`config.mk`:
```
export PLATFORM = asap7
export DESIGN_NAME = vehicle_detect_conditioner_flat
export DESIGN_NICKNAME = d
export VERILOG_FILES = /design/src/rtl/traffic_pkg.sv /design/src/rtl/vehicle_detect_conditioner_if.sv /design/src/rtl/detect_channel.sv /design/src/rtl/vehicle_detect_conditioner.sv /design/src/flat_wrapper.sv
export SDC_FILE = /design/constraint.sdc
export NUM_CORES = 1
export LEC_CHECK = 0
export BUFFER_PORTS_ARGS = -buffer_cell BUFx2_ASAP7_75t_R
export CAP_MARGIN = 20
export CORE_AREA = 0.8 0.8 4.9 5.1
export CORNER = BC
export CTS_CLUSTER_DIAMETER = 5
export CTS_CLUSTER_SIZE = 24
export DETAILED_ROUTE_END_ITERATION = 7
export DIE_AREA = 0 0 5.7 5.9
export HOLD_SLACK_MARGIN = 6.0
export PLACE_DENSITY = 0.84
export SLEW_MARGIN = 20
export SYNTH_ARGS = -nofsm -noshare
export SYNTH_HDL_FRONTEND = slang
export SYNTH_SLANG_ARGS = --single-unit
```
`constraint.sdc`:
```
# times in ps, capacitances in fF
create_clock -name clk -period 165 [get_ports clk]
set_clock_uncertainty 20 [all_clocks]
set_input_delay 16.5 -clock clk [delete_from_list [all_inputs] [get_ports clk]]
set_output_delay 16.5 -clock clk [all_outputs]
set_load 5 [all_outputs]
```
`src/rtl/traffic_pkg.sv`:
```
// Shared constants and types for the traffic controller's detector conditioning stage.
package traffic_pkg;

    localparam int DEBOUNCE_CYCLES_DEF = 4;
    localparam int STUCK_CYCLES_DEF    = 64;

    typedef enum logic {
        NS = 1'b0,
        EW = 1'b1
    } approach_e;

endpackage

```
`src/rtl/vehicle_detect_conditioner_if.sv`:
```
// Raw detector inputs, served pulses and conditioned presence/call/fault outputs for both approaches.
interface vehicle_detect_conditioner_if;

    logic ns_raw;
    logic ew_raw;
    logic ns_served;
    logic ew_served;
    logic ns_present;
    logic ew_present;
    logic ns_call;
    logic ew_call;
    logic ns_fault;
    logic ew_fault;

    modport master (
        output ns_raw, ew_raw, ns_served, ew_served,
        input  ns_present, ew_present, ns_call, ew_call, ns_fault, ew_fault
    );

    modport slave (
        input  ns_raw, ew_raw, ns_served, ew_served,
        output ns_present, ew_present, ns_call, ew_call, ns_fault, ew_fault
    );

endinterface

```
`src/rtl/detect_channel.sv`:
```
// One approach: 2-flop synchronizer, debounce, service-call latch.
// Optional stuck-on detection with fail-safe recall when STUCK_DETECT_EN is defined.
module detect_channel
    import traffic_pkg::*;
#(
    parameter int DEBOUNCE_CYCLES = DEBOUNCE_CYCLES_DEF,
    parameter int STUCK_CYCLES    = STUCK_CYCLES_DEF
) (
    input  logic clk,
    input  logic rst,
    input  logic raw,
    input  logic served,
    output logic present,
    output logic call,
    output logic fault
);

    localparam int CW = $clog2(DEBOUNCE_CYCLES + 1);
    localparam logic [CW-1:0] CNT_LAST = CW'(DEBOUNCE_CYCLES - 1);

    if (DEBOUNCE_CYCLES < 1 || STUCK_CYCLES < 2) begin : g_bad_params
        $error("detect_channel: DEBOUNCE_CYCLES must be >= 1 and STUCK_CYCLES >= 2");
    end

    logic          s1;
    logic          s2;
    logic [CW-1:0] cnt;
    logic          rise;
    logic          force_call;

    // Presence rises on this edge exactly when the last disagreeing sample completes a 0->1 run.
    always_comb begin
        rise = s2 & ~present & (cnt == CNT_LAST);
    end

    always_ff @(posedge clk) begin
        if (rst) begin
            s1      <= 1'b0;
            s2      <= 1'b0;
            cnt     <= '0;
            present <= 1'b0;
        end else begin
            s1 <= raw;
            s2 <= s1;
            if (s2 == present) begin
                cnt <= '0;
            end else if (cnt == CNT_LAST) begin
                present <= s2;
                cnt     <= '0;
            end else begin
                cnt <= cnt + 1'b1;
            end
        end
    end

`ifdef STUCK_DETECT_EN
    localparam int SW = $clog2(STUCK_CYCLES + 1);
    localparam logic [SW-1:0] STUCK_MAX  = SW'(STUCK_CYCLES);
    localparam logic [SW-1:0] STUCK_LAST = SW'(STUCK_CYCLES - 1);

    logic [SW-1:0] stuck_cnt;

    // Fault is sticky: only reset clears it, even after presence drops.
    always_ff @(posedge clk) begin
        if (rst) begin
            stuck_cnt <= '0;
            fault     <= 1'b0;
        end else if (!present) begin
            stuck_cnt <= '0;
        end else if (stuck_cnt != STUCK_MAX) begin
            stuck_cnt <= stuck_cnt + 1'b1;
            if (stuck_cnt == STUCK_LAST) begin
                fault <= 1'b1;
            end
        end
    end

    assign force_call = fault;
`else
    assign fault      = 1'b0;
    assign force_call = 1'b0;
`endif

    // A new arrival beats a simultaneous served pulse; a faulted detector keeps recalling.
    always_ff @(posedge clk) begin
        if (rst) begin
            call <= 1'b0;
        end else if (rise || force_call) begin
            call <= 1'b1;
        end else if (served) begin
            call <= 1'b0;
        end
    end

endmodule

```
`src/rtl/vehicle_detect_conditioner.sv`:
```
// Conditions raw NS/EW loop detectors into presence levels and latched service calls.
// Build option: define STUCK_DETECT_EN to enable stuck-on fault detection and fail-safe recall.
module vehicle_detect_conditioner
    import traffic_pkg::*;
#(
    parameter int DEBOUNCE_CYCLES = DEBOUNCE_CYCLES_DEF,
    parameter int STUCK_CYCLES    = STUCK_CYCLES_DEF
) (
    input  logic                          clk,
    input  logic                          rst,
    vehicle_detect_conditioner_if.slave   bus
);

    detect_channel #(
        .DEBOUNCE_CYCLES (DEBOUNCE_CYCLES),
        .STUCK_CYCLES    (STUCK_CYCLES)
    ) u_ns (
        .clk     (clk),
        .rst     (rst),
        .raw     (bus.ns_raw),
        .served  (bus.ns_served),
        .present (bus.ns_present),
        .call    (bus.ns_call),
        .fault   (bus.ns_fault)
    );

    detect_channel #(
        .DEBOUNCE_CYCLES (DEBOUNCE_CYCLES),
        .STUCK_CYCLES    (STUCK_CYCLES)
    ) u_ew (
        .clk     (clk),
        .rst     (rst),
        .raw     (bus.ew_raw),
        .served  (bus.ew_served),
        .present (bus.ew_present),
        .call    (bus.ew_call),
        .fault   (bus.ew_fault)
    );

endmodule

```
`src/flat_wrapper.sv`:
```
// flat-port wrapper written by rule: the top's interface ports become plain ports
module vehicle_detect_conditioner_flat import traffic_pkg::*;
#(
    parameter int DEBOUNCE_CYCLES = DEBOUNCE_CYCLES_DEF,
    parameter int STUCK_CYCLES    = STUCK_CYCLES_DEF
)
  (clk, rst, bus_ns_raw, bus_ew_raw, bus_ns_served, bus_ew_served, bus_ns_present, bus_ew_present, bus_ns_call, bus_ew_call, bus_ns_fault, bus_ew_fault);
  vehicle_detect_conditioner_if bus_i ();
  input  logic clk;
  input  logic rst;
  input wire logic [$bits(bus_i.ns_raw)-1:0] bus_ns_raw;
  input wire logic [$bits(bus_i.ew_raw)-1:0] bus_ew_raw;
  input wire logic [$bits(bus_i.ns_served)-1:0] bus_ns_served;
  input wire logic [$bits(bus_i.ew_served)-1:0] bus_ew_served;
  output wire logic [$bits(bus_i.ns_present)-1:0] bus_ns_present;
  output wire logic [$bits(bus_i.ew_present)-1:0] bus_ew_present;
  output wire logic [$bits(bus_i.ns_call)-1:0] bus_ns_call;
  output wire logic [$bits(bus_i.ew_call)-1:0] bus_ew_call;
  output wire logic [$bits(bus_i.ns_fault)-1:0] bus_ns_fault;
  output wire logic [$bits(bus_i.ew_fault)-1:0] bus_ew_fault;
  assign bus_i.ns_raw = bus_ns_raw;
  assign bus_i.ew_raw = bus_ew_raw;
  assign bus_i.ns_served = bus_ns_served;
  assign bus_i.ew_served = bus_ew_served;
  assign bus_ns_present = bus_i.ns_present;
  assign bus_ew_present = bus_i.ew_present;
  assign bus_ns_call = bus_i.ns_call;
  assign bus_ew_call = bus_i.ew_call;
  assign bus_ns_fault = bus_i.ns_fault;
  assign bus_ew_fault = bus_i.ew_fault;
  vehicle_detect_conditioner #(.DEBOUNCE_CYCLES(DEBOUNCE_CYCLES), .STUCK_CYCLES(STUCK_CYCLES)) u_core (.clk(clk), .rst(rst), .bus(bus_i));
endmodule
```
# --- After elaboration in Yosys (flattened, before gate mapping) ---
# Cells that the tools add are included.
word_totals:
  inputBits: 6
  regBits: 14
  out_inout_bits: 6
  elab_cells: 34
op_classes:
  eq_ne: 4
  muxes: 4
  n_bitwise: 8
  addsub: 2
  reduce_logical: 6
ops:
  columns: ["operator", "n"]
  rows:
  - ["3-bit by 1-bit adder with 3-bit output, second input constant", 2]
  - ["3-bit by 2-bit == test with 1-bit output, second input constant", 2]
  - ["3-bit OR reduction", 2]
  - ["1-bit bitwise AND", 4]
  - ["1-bit two-way mux", 4]
  - ["1-bit inverter", 4]
  - ["2-bit AND reduction", 2]
  - ["2-bit nonzero test", 2]
  - ["1-bit == test", 2]

# --- Depth between registers and ports, before layout ---
# Gate-level depths: netlist of the first run.
depth:
  word_depth: 4
  ltp_mapped: 3
  depth_no_buf: 3

# --- Modules after synthesis ---
# A second synthesis of the first run with hierarchy kept.
hier_totals:
  cells_unflattened: 58
  area_unflattened_um2: 7.786
by_module_without_submodules:
  columns: ["module", "instances", "cells_each", "area_each_um2"]
  rows:
  - ["detect_channel", 2, 29, 3.893]

# --- Worst setup path after synthesis of the first run ---
# OpenSTA, ideal clock, no wires.
synth_timing:
  kind: "register -> register"
  from: "reg u_core.u_ew.present"
  to: "reg u_core.u_ew.cnt[2]"
  slack_ps: 31.1
  stages_incl_launch_ff: 4
  arrival_time_ps: 103.8
  path_cell_list: "DFFHQNx1 -> XOR2x1 -> AND2x2 -> OA211x2"
synth_between:
  elab_chain_cells: 2
synth_lines:
  columns: ["element", "line_no", "source"]
  rows:
  - ["from (decl)", "detect_channel.sv:13", "output logic present,"]
  - ["from (signal assigned)", "detect_channel.sv:41", "present <= 1'b0;"]
  - ["from (signal assigned)", "detect_channel.sv:48", "present <= s2;"]
  - ["1-bit == test", "detect_channel.sv:45", "if (s2 == present) begin"]
  - ["3-bit OR reduction (no line)", null, null]
  - ["to (signal assigned)", "detect_channel.sv:51", "cnt <= cnt + 1'b1;"]
  - ["to (decl)", "detect_channel.sv:27", "logic [CW-1:0] cnt;"]
# Every way passes these cells.
# A chain may end at the register's enable or synchronous reset.

# --- Final worst setup path of the first run ---
layout_timing:
  from: "reg u_core.u_ew.present"
  to: "out bus_ew_present"
layout_lines:
  columns: ["element", "line_no", "source"]
  rows:
  - ["to (decl)", "flat_wrapper.sv:16", "output wire logic [$bits(bus_i.ew_present)-1:0] bus_ew_present;"]
# No word-level cell between the ends.

==> reports/qor.csv, run 1 <==
stage,metric,value,unit
cts,Root Buffer,BUFx2,
global_route,global route overflow,0,
yosys,register area share after synthesis,51.9,%
timing,final setup fails,0,
place,Final HPWL DP,71.8,um
worst_setup_path,reg2reg path depth,3,
timing,Hold Slack,9.94,ps
die,core footprint,16.4,um2
worst_setup_path,CP max FO,3,
detailed_routing,wire per inst,0.937,um
cts,cts bufs inserted,3,
min_path,Hold Path Class,primary input to register,
timing,final hold violations,0,
worst_setup_path,critical path's top delay family,flip-flops,
place,Placer Congestion,0.459,
worst_setup_path,CP Launch Type,register,
cts,"CTS clk-pin slew, worst paths",17,ps
global_route,first-pass GRT wire length,192,um
cts,Longest Clk Path Bufs,2,
worst_setup_path,crit path launch,u_core.u_ew.present,
worst_setup_path,Bufs and invs on worst path,2,
cts,Worst-Skew Late Latency,30,ps
die,Chip Height,5.90,um
die,FP Rows,15,
global_route,vias in the first global route,530,
place,DP Area,9.16,um2
worst_setup_path,Setup CP Type,register to output port,
global_route,Total GRT Usage,4.43,%
power,Worst VDD drop,0.00557,V
power,total power,214,uW
yosys,post-synth top area share,51.9,%
detailed_routing,Avg Vias per Cell,4.61,
timing,Least-Margin Pin Slew,33.7,ps
yosys,cells after synthesis,57,
yosys,"flops & latches, synth",14,
yosys,Post-Syn Area,7.87,um2
detailed_routing,DRT Pass-1 Iters,4,
detailed_routing,Post-Route WL,104,um
finish,final net count,89,
yosys,Synth cell types,18,
power,Pleak,0.00590,uW
finish,# diodes,0,
timing,Final period util,88.8,%
worst_setup_path,"reg-to-reg slack, setup",34,ps
timing,setup TNS,0,ps
timing,RSZ-0062 raised after global routing,false,
worst_setup_path,critical path's largest stage delay,46,ps
cts,H-tree depth,1,
yosys,Ys Warns,1,
die,die area,33.6,um2
timing,fin. max-slew vios,0,
power,power density cells,20600,nW/um2
run,Max Cap Viol,0,
worst_setup_path,RR Startpoint,u_core.u_ew.present,
outcome,status,"complete, no violations",
worst_setup_path,Crit path depth,2,
cts,Post-CTS Setup Inserts,0,
yosys,dominant cell type by area after synthesis,DFFHQNx1,
detailed_routing,Starting DRT DRC Count,12,
detailed_routing,via count,512,
yosys,Post-Syn Area per Cell,0.138,um2
place,I/O Buffers,9,
detailed_routing,DRC violations left,0,
timing,min Tclk post-route,146,ps
finish,P&R area growth vs syn,32.0,%
detailed_routing,Antenna Nets Post-Route,0,
worst_setup_path,Worst EP arrival,110,ps
worst_setup_path,critical path cell sequence,INVx1 > BUFx2,
cts,TritonCTS clock tree,done,
worst_setup_path,Worst EP required,129,ps
timing,Slew headroom,89.5,%
die,number of I/O pins,12,
finish,share of cells above drive strength 1,45.7,%
yosys,Area contributors post-synth,"DFFHQNx1 (52%), AND3x1 (8.9%), XOR2x2 (6.1%), INVx1 (5.6%), NOR2x1 (4.4%)",
worst_setup_path,Critical Path Sink,bus_ew_present,
global_route,pin count of the biggest net entering global routing,15,
cts,Clock Sinks,14,
finish,Final Util,63.4,%
worst_setup_path,crit path max-delay cell type,DFFHQNx1,
timing,FMAX,6.83,GHz
finish,Fillers,89,
finish,post-route cell area,10.4,um2
die,Die Wd,5.70,um
die,initial core utilization,48.0,%
worst_setup_path,Reg-to-Reg End,u_core.u_ew.cnt[2],
worst_setup_path,crit end category,output port,
## what timing repair did
item | CTS | global route
hold buffers | 14 | 0
resized for setup | 0 | 0
endpoints found under the hold margin | 13 | 0
## registers in the layout (all words and copies together) (netlist names)
| register | count |
|---|---|
| u_core.u_ns.cnt | 3 |
| u_core.u_ew.call | 1 |
| u_core.u_ns.present | 1 |
| u_core.u_ew.present | 1 |
| u_core.u_ew.s2 | 1 |
| u_core.u_ns.s2 | 1 |
| u_core.u_ns.call | 1 |
| u_core.u_ns.s1 | 1 |
| u_core.u_ew.cnt | 3 |
| u_core.u_ew.s1 | 1 |
## power breakdown
group / switching (uW) / total (uW) / internal, uW
registers: 1.84 / 131 / 129
clock network: 37.8 / 62.5 / 24.7
logic: 8.91 / 20.4 / 11.5
## worst reg2reg max path: cells and delay by family (launching register included)
kind / cells / stage delay (ps)
DFF: 1 / 46
xor gates and xnor gates: 1 / 24
AOI/OAI and AO/OA: 1 / 24
and+or+nand+nor: 1 / 17
## through the flow
stage               setup slack (ps)  std cells
global placement                30.4         94
global route                    14.2        111
detailed placement              27.7         94
CTS                             18.1        111
floorplan                       31.1         58
finish                          18.5        111
## logic make-up (layout without fill, tap and decap cells)
group / after synthesis / count (layout) / share of synthesized area [%]
xor+xnor: 4 / 4 / 8.33
flops: 14 / 14 / 51.9
other cells: 1 / 2 / 0.556
simple gates: 19 / 19 / 21.5
buf+inv: 14 / 37 / 10.4
compound gates: 5 / 5 / 7.41
## layout make-up
type | count | area, um2 | share of cell area, %
inverter | 11 | 0.525 | 5.05
sequential | 14 | 4.08 | 39.3
tie | 2 | 0.0875 | 0.842
multi-input combinational | 28 | 2.93 | 28.2
timing repair buffer | 23 | 1.68 | 16.1
clock buffer | 3 | 0.219 | 2.10
tap | 30 | 0.875 | 8.42
## synthesized netlist by cell type
| master | number |
|---|---|
| OR2x2 | 1 |
| XOR2x2 | 3 |
| OA211x2 | 1 |
| BUFx6f | 1 |
| AND4x1 | 1 |
| OR4x1 | 1 |
| AND2x2 | 3 |
| OR3x1 | 1 |
| AND3x1 | 8 |
| XOR2x1 | 1 |
| INVx1 | 10 |
| DFFHQNx1 | 14 |
| INVx4 | 1 |
| BUFx2 | 2 |
| TIELOx1 | 1 |
| AO33x2 | 2 |
| NOR2x1 | 4 |
| AO21x1 | 2 |
## how the worst min path moves through the flow
| stage | end | start | slack (ps) | cells after the start |
|---|---|---|---|---|
| CTS | u_core.u_ns.call | bus_ns_served | 9 | 5 |
| finish | u_core.u_ew.call | bus_ew_served | 10 | 5 |
| floorplan | u_core.u_ew.s2 | rst | -8 | 1 |
| global placement | u_core.u_ew.s2 | rst | 9 | 2 |
| global route | u_core.u_ew.call | bus_ew_served | 10 | 5 |
| detailed placement | u_core.u_ew.s2 | rst | 10 | 2 |
## metal layers
layer	wire length [um]	vias to the layer above	track usage, %	share of wire, %
M7	0	-	0	0
M6	0	0	0	0
M5	4	0	2.76	3.8
M4	5	9	1.72	4.8
M3	50	21	8.78	48
M2	44	257	8.53	42
M1	-	225	-	-
## cells in the final DEF (no fill, tap or decap)
cell type	instances
AO21x1	2
AND3x1	8
NOR2x1	4
INVx4	1
XOR2x2	3
OR4x1	1
INVx1	10
AND2x2	3
OR3x1	1
XOR2x1	1
OR2x2	1
BUFx2	26
AO33x2	2
AND4x1	1
OA211x2	1
TIELOx1	2
DFFHQNx1	14
No activity file was read; power rests on OpenSTA's default activity.
==> inputs of run 2 (changes only) <==
Settings changed: CTS_BUF_LIST set to BUFx8_ASAP7_75t_R.
==> run 2 against run 1 <==
Against the previous run: first-iteration DRC count up 33%; utilization up 1.9 points; via count down 0.20%; fmax down 0.11%; flip-flop and latch count unchanged; non-clock buffer count unchanged; sequential share of layout area down 1.1 points; sequential power about the same; clock-buffer cell count unchanged.
==> reports/qor.csv, run 2 (synthesis gave the netlist of run 1 again) <==
stage,metric,value,unit
timing,final setup fails,0,
detailed_routing,DRT Pass-1 Iters,4,
finish,register area,4.08,um2
cts,Worst-Skew Late Latency,32,ps
worst_setup_path,CP max FO,3,
place,Final HPWL DP,71.8,um
die,FP Rows,15,
timing,FMAX,6.82,GHz
detailed_routing,Post-Route WL,106,um
die,number of I/O pins,12,
worst_setup_path,critical path's largest stage delay,44,ps
die,core footprint,16.4,um2
global_route,global route overflow,0,
power,Pleak,0.00623,uW
cts,Longest Clk Path Bufs,2,
power,power density cells,25800,nW/um2
cts,cts bufs inserted,3,
global_route,vias in the first global route,534,
worst_setup_path,Worst EP required,129,ps
timing,fin. max-slew vios,0,
finish,top flop regs,"u_core.u_ew.cnt x3, u_core.u_ns.cnt x3",
worst_setup_path,reg2reg path depth,3,
detailed_routing,Avg Vias per Cell,4.60,
run,Max Cap Viol,0,
worst_setup_path,Critical Path Sink,bus_ew_present,
worst_setup_path,RR Startpoint,u_core.u_ew.present,
worst_setup_path,Setup CP Type,register to output port,
global_route,Total GRT Usage,4.65,%
place,I/O Buffers,9,
detailed_routing,DRC violations left,0,
detailed_routing,Antenna Nets Post-Route,0,
global_route,pin count of the biggest net entering global routing,15,
die,die area,33.6,um2
cts,Post-CTS Setup Inserts,0,
timing,Least-Margin Pin Slew,33.5,ps
cts,TritonCTS clock tree,done,
worst_setup_path,Worst EP arrival,110,ps
detailed_routing,Starting DRT DRC Count,16,
worst_setup_path,CP Launch Type,register,
timing,Slew headroom,89.5,%
finish,# diodes,0,
worst_setup_path,crit path max-delay cell type,DFFHQNx1,
finish,Fillers,86,
die,initial core utilization,48.0,%
finish,share of cells above drive strength 1,45.7,%
cts,Clock Sinks,14,
cts,"CTS clk-pin slew, worst paths",9,ps
finish,"most common cell after layout, fill and taps aside",BUFx2,
power,Worst VDD drop,0.00781,V
finish,most frequent cells in the layout,"BUFx2 (23), DFFHQNx1 (14), INVx1 (10)",
cts,H-tree depth,1,
worst_setup_path,crit path launch,u_core.u_ew.present,
timing,RSZ-0062 raised after global routing,false,
place,Placer Congestion,0.459,
worst_setup_path,Reg-to-Reg End,u_core.u_ew.cnt[2],
finish,final net count,89,
detailed_routing,via count,511,
timing,setup TNS,0,ps
worst_setup_path,critical path cell sequence,INVx1 > BUFx2,
outcome,status,"complete, no violations",
detailed_routing,wire per inst,0.955,um
timing,final hold violations,0,
timing,min Tclk post-route,147,ps
timing,Final period util,88.9,%
finish,P&R area growth vs syn,35.9,%
global_route,first-pass GRT wire length,195,um
worst_setup_path,crit end category,output port,
cts,Root Buffer,BUFx8,
place,DP Area,9.16,um2
die,Die Wd,5.70,um
die,Chip Height,5.90,um
finish,area of the multi-input gates,2.93,um2
finish,post-route cell area,10.7,um2
min_path,Hold Path Class,primary input to register,
worst_setup_path,"reg-to-reg slack, setup",33,ps
## run 2: cell count changes in the layout (fill, tap and decap cells not counted)
cell / before / now
BUFx2: 26 / 23
BUFx8: 0 / 3
## run 2: per-layer routing
metal  up-vias  wire length, um  GRT usage, %
M5           0                6          3.55
M1         225                -             -
M2         254               43          8.53
M6           0                0             0
M7           -                0             0
M3          22               50          8.88
M4          10                6          2.09
## run 2: worst min path at each step
stage | from | to | slack, ps | depth (start not counted)
after global placement | rst | u_core.u_ew.s2 | 9 | 2
final | bus_ew_served | u_core.u_ew.call | 10 | 5
after floorplan | rst | u_core.u_ew.s2 | -8 | 1
after CTS | bus_ns_served | u_core.u_ns.call | 9 | 5
after global routing | bus_ew_served | u_core.u_ew.call | 11 | 5
after detailed placement | rst | u_core.u_ew.s2 | 10 | 2
## run 2: cell type report
class,count,share of cell area (%)
Sequential cell,14,38.1
Clock buffer,3,4.90
Tie cell,2,0.817
Timing Repair Buffer,23,15.7
Inverter,11,4.90
Tap cell,30,8.17
Multi-Input combinational cell,28,27.4
## run 2: report_power, final
group,leakage [uW],switching (uW),internal (uW),total (uW)
Clock,0.000457,40.7,82.2,123
Sequential,0.00229,1.83,131,133
Combinational,0.00348,8.90,11.5,20.4
Total,0.00623,51.5,225,276
## run 2: timing repair
item | 4_1_cts | 5_1_grt
endpoints found under the hold margin | 13 | 0
gates resized for setup | 0 | 0
hold buffers | 14 | 0
## run 2: worst max-delay path, delay by kind of cell, from the launching register on
kind | cells | cell delay (ps)
flops | 1 | 44
buf+inv | 2 | 33
## run 2: per-stage QoR
stage               utilization (%)  total power, uW  hold WS (ps)  cells  worst slack [ps]
finish                         65.2              276          9.56    111              18.4
detailed placement             55.8              149          9.60     94              27.7
floorplan                         -              147         -8.29     58              31.1
CTS                            65.2              277          8.96    111              18.0
global placement               55.8              149          9.43     94              30.4
global route                   65.2              283          10.6    111              14.5
